`src/rtl/oam_dma.sv`:
```
// OAM DMA engine: a CPU write to TRIGGER_ADDR copies one 256-byte page to the PPU OAM data port.
// Runs for 770 cycles, or 771 on odd parity; no backpressure, and once started it runs to completion or reset.
module oam_dma #(
  parameter logic [15:0] TRIGGER_ADDR  = 16'h4014,
  parameter logic [15:0] OAM_DATA_ADDR = 16'h2004
) (
  input  logic        clk,
  input  logic        rst,
  input  logic [15:0] snoop_addr,
  input  logic [7:0]  snoop_data,
  input  logic        snoop_write_en,
  output logic [15:0] dma_addr,
  input  logic [7:0]  dma_data_in,
  output logic [7:0]  dma_data_out,
  output logic        dma_write_en,
  output logic        accessing_memory,
  output logic        halt,
  output logic        done
);

  typedef enum logic [2:0] {
    S_IDLE,
    S_ALIGN,
    S_ALIGN2,
    S_RD_ADDR,
    S_RD_WAIT,
    S_WR,
    S_FINISH
  } state_e;

  state_e      state_q, state_d;
  logic [7:0]  page_q, page_d;
  logic [7:0]  idx_q, idx_d;
  logic        par_q;
  logic        odd_q, odd_d;
  logic [15:0] addr_q, addr_d;
  logic [7:0]  dout_q, dout_d;
  logic        we_q, we_d;
  logic        busy_q, busy_d;
  logic        done_q, done_d;
  logic        trig;

  assign trig = snoop_write_en && (snoop_addr == TRIGGER_ADDR);

  always_comb begin
    state_d = state_q;
    page_d  = page_q;
    idx_d   = idx_q;
    odd_d   = odd_q;
    case (state_q)
      S_IDLE: begin
        if (trig) begin
          state_d = S_ALIGN;
          page_d  = snoop_data;
          idx_d   = 8'h00;
          odd_d   = par_q;
        end
      end
      S_ALIGN:   state_d = odd_q ? S_ALIGN2 : S_RD_ADDR;
      S_ALIGN2:  state_d = S_RD_ADDR;
      S_RD_ADDR: state_d = S_RD_WAIT;
      S_RD_WAIT: state_d = S_WR;
      S_WR: begin
        // Index wraps within the page; the decision uses the pre-increment value.
        idx_d   = idx_q + 8'h01;
        state_d = (idx_q == 8'hFF) ? S_FINISH : S_RD_ADDR;
      end
      S_FINISH:  state_d = S_IDLE;
      default:   state_d = S_IDLE;
    endcase
  end

  // Outputs are registered from the next state so they line up with the state register.
  always_comb begin
    addr_d = 16'h0000;
    dout_d = 8'h00;
    we_d   = 1'b0;
    case (state_d)
      S_RD_ADDR, S_RD_WAIT: addr_d = {page_d, idx_d};
      S_WR: begin
        addr_d = OAM_DATA_ADDR;
        dout_d = dma_data_in;
        we_d   = 1'b1;
      end
      default: ;
    endcase
    busy_d = (state_d != S_IDLE);
    done_d = (state_d == S_FINISH);
  end

  always_ff @(posedge clk or negedge rst) begin
    if (!rst) begin
      state_q <= S_IDLE;
      page_q  <= 8'h00;
      idx_q   <= 8'h00;
      par_q   <= 1'b0;
      odd_q   <= 1'b0;
      addr_q  <= 16'h0000;
      dout_q  <= 8'h00;
      we_q    <= 1'b0;
      busy_q  <= 1'b0;
      done_q  <= 1'b0;
    end else begin
      state_q <= state_d;
      page_q  <= page_d;
      idx_q   <= idx_d;
      par_q   <= ~par_q;
      odd_q   <= odd_d;
      addr_q  <= addr_d;
      dout_q  <= dout_d;
      we_q    <= we_d;
      busy_q  <= busy_d;
      done_q  <= done_d;
    end
  end

  assign dma_addr         = addr_q;
  assign dma_data_out     = dout_q;
  assign dma_write_en     = we_q;
  assign accessing_memory = busy_q;
  assign halt             = busy_q;
  assign done             = done_q;

endmodule

```
`config.mk`:
```
export PLATFORM = asap7
export DESIGN_NAME = oam_dma
export DESIGN_NICKNAME = d
export VERILOG_FILES = /design/src/rtl/oam_dma.sv
export SDC_FILE = /design/constraint.sdc
export NUM_CORES = 1
export LEC_CHECK = 0
export BUFFER_PORTS_ARGS = -buffer_cell BUFx2_ASAP7_75t_R
export CAP_MARGIN = 20
export CORE_ASPECT_RATIO = 1.5
export CORE_MARGIN = 1
export CORE_UTILIZATION = 40
export CORNER = WC
export DETAILED_ROUTE_END_ITERATION = 10
export MAX_ROUTING_LAYER = M5
export PLACE_DENSITY = 0.66
export SYNTH_ARGS = -nofsm -noshare
export SYNTH_HDL_FRONTEND = slang
export SYNTH_SLANG_ARGS = --single-unit
```
`constraint.sdc`:
```
# times in ps, capacitances in fF
create_clock -name clk -period 625 [get_ports clk]
set_clock_uncertainty 10 [all_clocks]
set_input_delay 31.25 -clock clk [delete_from_list [all_inputs] [get_ports clk]]
set_output_delay 31.25 -clock clk [all_outputs]
set_load 1 [all_outputs]
```
======== Word level (Yosys, flattened, before mapping) ========
Cells that the tools add are included.
word-level totals
  bits of input ports ..................... 35
  flip-flop bits (word level) ............. 48
  latch bits .............................. 0
  output and inout port bits .............. 28
  memories ................................ 0
  memory bits (writable) .................. 0
  word-level logic and storage cells ...... 39
  ROM bits ................................ 0
operators by class
  shift-type cells ........................ 0
  add/subtract/negate cells ............... 1
  reduce and logical (&&, ||, !) cells .... 5
  $mul .................................... 0
  mux-type cells .......................... 11
  equal/unequal tests ..................... 11
  $lt $le $gt $ge ......................... 0
  divide/modulo/power cells ............... 0
  bitwise gates (word level) .............. 1
operators by type and width
  cell                                                                      count
  8-bit 2-to-1 mux                                                          4
  16-bit one-hot mux with 2 select lines                                    1
  3-bit one-hot mux with 6 select lines                                     1
  16-bit by 15-bit equality test with 1-bit output (second input constant)  1
  8-bit one-hot mux with 2 select lines                                     1
  3-bit equality test (second input constant)                               5
  3-bit by 2-bit equality test with 1-bit output (second input constant)    3
  8-bit by 1-bit adder with 8-bit output (second input constant)            1
  8-bit equality test (second input constant)                               1
  3-bit 2-to-1 mux                                                          2
  3-bit by 1-bit equality test with 1-bit output (second input constant)    1
  3-bit zero test                                                           1
  3-bit nonzero test                                                        1
  1-bit 2-to-1 mux                                                          2
  2-bit AND reduction                                                       1
  2-bit OR reduction                                                        1
  1-bit logical AND                                                         1
  1-bit NOT                                                                 1

======== Depth between registers and ports, before layout ========
Gate-level depths: netlist (run 1).
  depth after elaboration ................. 7
  mapped depth ............................ 8

======== Least setup slack after synthesis (run 1) ========
OpenSTA, ideal clock, no wires.
  path kind ............................... reg2reg
  start ................................... reg idx_q[0]
  end ..................................... reg addr_q[6], in the netlist dma_addr[6]
  cell stages (with the launch flop) ...... 6
  arrival ................................. 405.9 ps
  period minus slack after synthesis ...... 451.4 ps
  data required time ...................... 579.5 ps
  path slack .............................. 173.6 ps
  path buffers ............................ 0
  cell sequence ........................... DFFASRHQNx1 > OR4x1 > OR4x1 > OR3x1 > XOR2x2 > AND3x1
between the ends
  word-level cells in the longest chain between the ends .. 6
RTL lines
  element                                                                                RTL line  source
  start: declaration                                                                     33        logic [7:0] idx_q, idx_d;
  start signal: assignment                                                               106       idx_q <= idx_d;
  8-bit equality test                                                                    66        state_d = (idx_q == 8'hFF) ? S_FINISH : S_RD_ADDR;
  3-bit 2-to-1 mux                                                                       66
  3-bit one-hot mux with 6 select lines                                                  50        case (state_q)
  3-bit by 2-bit equality test with 1-bit output or 3-bit equality test (tied branches)  78        case (state_d)
  2-bit OR reduction                                                                     78
  16-bit one-hot mux with 2 select lines (*)                                             78
  net addr_d[6]                                                                          36        logic [15:0] addr_q, addr_d;
  end signal: assignment                                                                 109       addr_q <= addr_d;
  end: declaration                                                                       36
The timed path passes the listed nets; every way through them passes the cells marked *.
A chain may end at the register's enable or synchronous reset.

======== Final worst setup path (run 1) ========
  start ................................... reg state_q[0]
  end ..................................... reg addr_q[11], in the netlist dma_addr[11]
between the ends
  word-level cells in the longest chain between the ends .. 5
RTL lines
  element                                                                                RTL line  source
  start: declaration                                                                     31        state_e state_q, state_d;
  start signal: assignment                                                               104       state_q <= state_d;
  3-bit equality test, or another cell as far along                                      50
  3-bit one-hot mux with 6 select lines                                                  50
  3-bit by 2-bit equality test with 1-bit output or 3-bit equality test (tied branches)  78
  2-bit OR reduction                                                                     78
  16-bit one-hot mux with 2 select lines (*)                                             78
Every way passes the cells marked *; elsewhere a longest branch is shown, timed or not.

==> out/metrics.cfg, run 1 <==
[timing]
setup_viol = 0
slew_viol_final = 0
tns_ps = 0
worstMarginPinSlew_ps = 172
timing.slew.headroom = 0.463
period_share = 0.774
fin_ws_ps = 141
max_freq_mhz = 2070
holdWs_ps = 1.59
period_needed_ps = 484
rsz0062_at_grt = no
hold_viol = 0

[critical_path]
cp-end-kind = flip-flop
worstPathRequired_ps = 669
cp_data_arrival_time_ps = 528
crit_fanout = 16
cp-start-kind = flip-flop
path_class = reg -> reg
reg2regPathDepth = 5

[cts]
cts_inserted_buffers = 5
cts_tree = done
numClockSinks = 48
cts_max_level = 2
clkTransAtPathRegs_ps = 39
clockBufferDepth = 2
clk_latency_ps = 82
cts_setup_buffers = 0
root_buffer = BUFx4

[synthesis]
synthTopCellsByCount = 48 x DFFASRHQNx1, 44 x INVx1, 18 x AND2x2, 12 x OA21x2, 9 x OR4x1
yosysMostFrequentCell = DFFASRHQNx1
post-synth-top-area-fraction = 0.572
synthFlopType = DFFASRHQNx1
synthDistinctLibCells = 27
synth-seq-cells = 48
netlist_top_cells_area = DFFASRHQNx1 57%, INVx1 6.0%, AND2x2 4.9%
syn_area_um2 = 31.8
syn_inst = 208
avgSynthCellArea_um2 = 0.153
seq_area_frac_synth = 0.572
synth_largest_area_cell = DFFASRHQNx1
yosysWarnings = 1
synthArstFlopShare = 1.00

[floorplan]
dieArea_um2 = 120
die_h_um = 12.9
ios = 63
fp.dieW_um = 9.28
start_util = 0.407
core_um2 = 78.1
rows = 40

[layout]
nNetsFinal = 372
area_growth_pct = 32.0
drive_gt1_frac = 0.459
diodes = 0
fin_area_um2 = 42.0

[placement]
gp_congestion = 0.526
placed_area_um2 = 39.1
place_ws_ps = 145
port_buffers = 62
dpl.hpwl_um = 411

[worst_hold_path]
hp-class = in -> async

[drt]
drc = 0
vias_per_cell = 5.03
wl_m4_um = 27
route.vias.total = 2103
dr.pass1.iters = 3
ant_nets = 0
dr_wl_m3_um = 283
wire_per_inst_um = 1.27
drt_iter0_drc = 27
wl_m2_um = 177
finalWirelength_um = 531

[pwr]
total_leakage_power_nw = 443
irDropWorstVdd_uv = 1060
powerDensity_mw_per_mm2 = 3710

[outcome]
status = complete, no violations

[grt]
grt_pass1_wl_um = 914
grtUsageTotal = 0.0776
grt_pass1_vias = 2106
grt_max_degree = 26
gr-total-overflow = 0

[job]
maxCapViolations = 0

-- cells by family (layout without fill, tap and decap cells) --
kind of cell / count (synthesis) / count (layout) / synth area share
other: 1 / 48 / 0.00137
flip-flops: 48 / 48 / 0.572
AND/OR/NAND/NOR: 65 / 65 / 0.196
AO/OA/AOI/OAI: 32 / 32 / 0.105
buffers and inverters: 60 / 143 / 0.116
XOR/XNOR: 2 / 2 / 0.0101
-- per-layer routing --
layer	share of wire	GRT usage	vias up
M7	0	-	-
M6	0	-	0
M5	0.081	0.0368	0
M4	0.051	0.0142	54
M3	0.53	0.129	110
M2	0.33	0.110	1088
M1	-	-	851
-- state kept, by name (all words and copies together) (netlist names) --
| signal | cells |
|---|---|
| par_q | 1 |
| state_q | 3 |
| idx_q | 8 |
| dma_data_out | 8 |
| done | 1 |
| accessing_memory | 1 |
| dma_addr | 16 |
| odd_q | 1 |
| page_q | 8 |
| dma_write_en | 1 |
-- stage by stage --
| step | instances | total power [mW] | utilization |
|---|---|---|---|
| floorplan | 255 | 0.102 | - |
| global placement | 383 | 0.113 | 0.500 |
| global route | 418 | 0.162 | 0.538 |
| detailed placement | 383 | 0.114 | 0.500 |
| finish | 418 | 0.156 | 0.538 |
| CTS | 418 | 0.157 | 0.538 |
-- power breakdown --
part	internal (mW)	switching [mW]	total (mW)	leakage [nW]
Clock	0.0203	0.0211	0.0414	15.9
Combinational	0.0236	0.0243	0.0483	333
Sequential	0.0585	0.00739	0.0660	93.8
-- area by class of cell --
| class | instances | area, um2 |
|---|---|---|
| fill | 451 | 36.1 |
| sequential | 48 | 18.2 |
| multi-input combinational | 99 | 9.89 |
| timing repair buffer | 91 | 6.63 |
| tap | 80 | 2.33 |
| tie | 48 | 2.10 |
| inverter | 44 | 1.92 |
| clock buffer | 7 | 0.860 |
| clock inverter | 1 | 0.0729 |
-- what timing repair did --
item                      CTS  global route
hold endpoints to repair   39             0
gates resized for setup     0             0
hold buffers               27             0
-- critical path, cell delays in order, from the launching register on --
cell,delay (ps)
DFFASRHQNx1,134
INVx1,52
AND3x1,58
OA21x2,42
AO21x1,92
OA211x2,67
-- layout by cell type, fill, tap and decap left out, types with 2 or more instances in the layout --
| cell | n |
|---|---|
| BUFx8 | 2 |
| TIEHIx1 | 48 |
| DFFASRHQNx1 | 48 |
| BUFx4 | 5 |
| OR2x2 | 7 |
| AO21x1 | 6 |
| AO21x2 | 3 |
| OAI21x1 | 2 |
| AND2x4 | 4 |
| OA21x2 | 12 |
| OA211x2 | 8 |
| NAND2x1 | 4 |
| AND2x2 | 18 |
| INVx1 | 44 |
| OR5x1 | 2 |
| NOR2x1 | 7 |
| BUFx2 | 91 |
| OR3x1 | 3 |
| AND3x1 | 7 |
| OR4x1 | 9 |
-- worst paths after layout --
path	startpoint	to	slack, ps
max	state_q[0]$_DFF_PN0_	dma_addr[11]$_DFF_PN0_	141
min	rst	dma_data_out[2]$_DFF_PN0_	2
max reg2reg	state_q[0]$_DFF_PN0_	dma_addr[11]$_DFF_PN0_	141
min reg2reg	par_q$_DFF_PN0_	par_q$_DFF_PN0_	63
max in group asynchronous	rst	par_q$_DFF_PN0_	551
min in group clk	dma_data_in[0]	dma_data_out[0]$_DFF_PN0_	14
Note: power is estimated with default switching activity, not from simulation.
==> run 2, diff against run 1 <==
Settings changed: ABC_AREA set to 1, PLACE_DENSITY 0.66 to 0.68.
Clock period 625 ps to 387 ps, I/O delays scaled along.
==> run 2 against run 1 <==
The flow now finishes with violations (negative setup slack). Sequential power is 30% higher. First-iteration DRC count is 67% higher. Global-route usage is 0.71 points higher. Die area is 6.1% higher.
==> out/metrics.cfg, run 2 <==
[critical_path]
crit_top_cell = NOR2x1
crit_fanout = 7
path_class = reg -> reg
cp_data_arrival_time_ps = 463
path_buf_inv = 2
cp_top_family = simple AND/OR/NAND/NOR gates
max_stage_delay_ps = 116
cp-end-kind = flip-flop
cp_cell_sequence = BUFx3 -> NOR2x2 -> NAND2x1 -> NAND3x1 -> NOR2x1 -> NAND2x2 -> AOI21x1 -> BUFx6f -> NOR2x1
cp_slowest_cell = DFFASRHQNx1
worstPathRequired_ps = 431
cp-start-kind = flip-flop

[drt]
drc = 0
ant_nets = 0
drt_iter0_drc = 45
finalWirelength_um = 624
vias_per_cell = 4.86
wire_per_inst_um = 1.23
route.vias.total = 2466
dr.pass1.iters = 2

[grt]
grt_pass1_vias = 2498
grtUsageTotal = 0.0847
grt_max_degree = 37
gr-total-overflow = 0
grt_util_m2 = 0.114
grt.busiest_layer = M3
use_m4 = 0.0217
use_m3 = 0.148
grt_pass1_wl_mm = 1.07

[outcome]
status = complete, but fails checks
violations = negative setup slack

[cts]
clk_latency_ps = 83
numClockSinks = 48
cts_max_level = 2
root_buffer = BUFx4
clockBufferDepth = 2
cts_inserted_buffers = 5
cts_tree = done
clkTransAtPathRegs_ps = 40

[floorplan]
rows = 41
ios = 63
core_um2 = 83.1
start_util = 0.412
dieArea_um2 = 127
die_h_um = 13.3
fp.dieW_um = 9.55

[layout]
drive_gt1_frac = 0.447
diodes = 0
area_growth_pct = 49.0
most-common-layout-cells = 124 x BUFx2, 53 x INVx1, 48 x DFFASRHQNx1, 48 x TIEHIx1, 25 x NOR2x1
nNetsFinal = 460
final_common_cell = BUFx2
n_fill_cell = 453
largest_reg_flops = 16

[synthesis]
synthDistinctLibCells = 25
yosysMostFrequentCell = INVx1
netlist_top_cells_area = DFFASRHQNx1 53%, NOR2x1 9.5%, INVx1 7.0%
syn_inst = 233
seq_area_frac_synth = 0.532
synthArstFlopShare = 1.00
avgSynthCellArea_um2 = 0.147
yosysWarnings = 1
synthFlopType = DFFASRHQNx1
syn_area_um2 = 34.2
synth_largest_area_cell = DFFASRHQNx1
synthTopCellsByCount = 55 x INVx1, 48 x DFFASRHQNx1, 37 x NOR2x1, 15 x AND3x1, 14 x AOI21x1
post-synth-top-area-fraction = 0.532
synth-seq-cells = 48

[timing]
max_freq_mhz = 2390
timing.slew.headroom = 0.714
setup_viol = 30
fin_ws_ps = -31.9
rsz0062_at_grt = yes
period_share = 1.08
hold_viol = 0
worstMarginPinSlew_ps = 91.5
period_needed_ps = 419
slew_viol_final = 0
tns_ps = -663

[pwr]
finalPower_mw = 0.159
powerDensity_mw_per_mm2 = 3120
irDropWorstVdd_uv = 1450
total_leakage_power_nw = 642

[placement]
gp_congestion = 0.554
place_ws_ps = -31.3
dpl.hpwl_um = 492
port_buffers = 62

[job]
maxCapViolations = 0

[worst_hold_path]
hp-class = in -> reg

-- run 2: cell types whose count changed in the layout (fill, tap and decap cells not counted), moves of 9 or more --
cell and delta:
OA21x2 -11, NOR2x1 +18, AND2x2 -13, BUFx2 +33, BUFx6f +14, INVx1 +9
NOR2x2 +22, AOI21x1 +13
-- run 2: path summary, 6_finish.rpt --
path / end / slack (ps) / startpoint / cells past startpoint
min: page_q[4]$_DFF_PN0_ / 8 / snoop_data[4] / 5
max in group asynchronous: state_q[2]$_DFF_PN0_ / 310 / rst / 5
min in group asynchronous: idx_q[2]$_DFF_PN0_ / 18 / rst / 5
min reg2reg: par_q$_DFF_PN0_ / 62 / par_q$_DFF_PN0_ / 0
max reg2reg: dma_addr[0]$_DFF_PN0_ / -32 / state_q[0]$_DFF_PN0_ / 9
max: dma_addr[0]$_DFF_PN0_ / -32 / state_q[0]$_DFF_PN0_ / 9
-- run 2: per-layer routing --
metal | wire, um | share of wire
M5 | 34 | 0.054
M6 | 0 | 0
M2 | 191 | 0.31
M4 | 58 | 0.093
M3 | 340 | 0.54
M7 | 0 | 0
-- run 2: cell families after synthesis --
family / after synthesis / synth area share
buffers and inverters: 62 / 0.0955
AOI/OAI and AO/OA: 23 / 0.0754
and+or+nand+nor: 99 / 0.296
other: 1 / 0.00128
DFF: 48 / 0.532
-- run 2: final cells by class --
cell class / count / area, um2 / area share
clock inverter: 2 / 0.146 / 0.00286
tie: 48 / 2.10 / 0.0412
sequential: 48 / 18.2 / 0.357
tap: 82 / 2.39 / 0.0469
clock buffer: 5 / 0.510 / 0.0100
inverter: 57 / 2.60 / 0.0509
timing repair buffer: 143 / 11.5 / 0.226
multi-input combinational: 122 / 13.5 / 0.265
-- run 2: where the power goes --
| group | switching, mW | internal (mW) |
|---|---|---|
| Clock | 0.0345 | 0.0201 |
| Combinational | 0.00967 | 0.00900 |
| Sequential | 0.000281 | 0.0851 |
| Total | 0.0444 | 0.114 |
-- run 2: repair_timing --
| action | 4_1_cts | 5_1_grt |
|---|---|---|
| gates resized for setup | 17 | 15 |
| hold buffers | 43 | 0 |
| endpoints found under the hold margin | 72 | 0 |
| pin swaps | 11 | 6 |
| setup buffers | 6 | 2 |
| setup endpoints to repair | 33 | 34 |
-- run 2: per-stage QoR --
| step | cells | hold slack (ps) | area [um2] | utilization |
|---|---|---|---|---|
| floorplan | 280 | -18.9 | 36.4 | - |
| detailed placement | 449 | 23.9 | 45.3 | 0.545 |
| global route | 507 | 6.64 | 51.0 | 0.613 |
| CTS | 505 | 7.08 | 50.2 | 0.604 |
| global placement | 449 | 23.0 | 45.3 | 0.545 |
| finish | 507 | 8.27 | 51.0 | 0.613 |
-- run 2: tightest hold or removal path, cell delays in order --
cell,delay [ps]
BUFx2,23
BUFx2,26
BUFx2,27
AOI21x1,22
INVx1,13
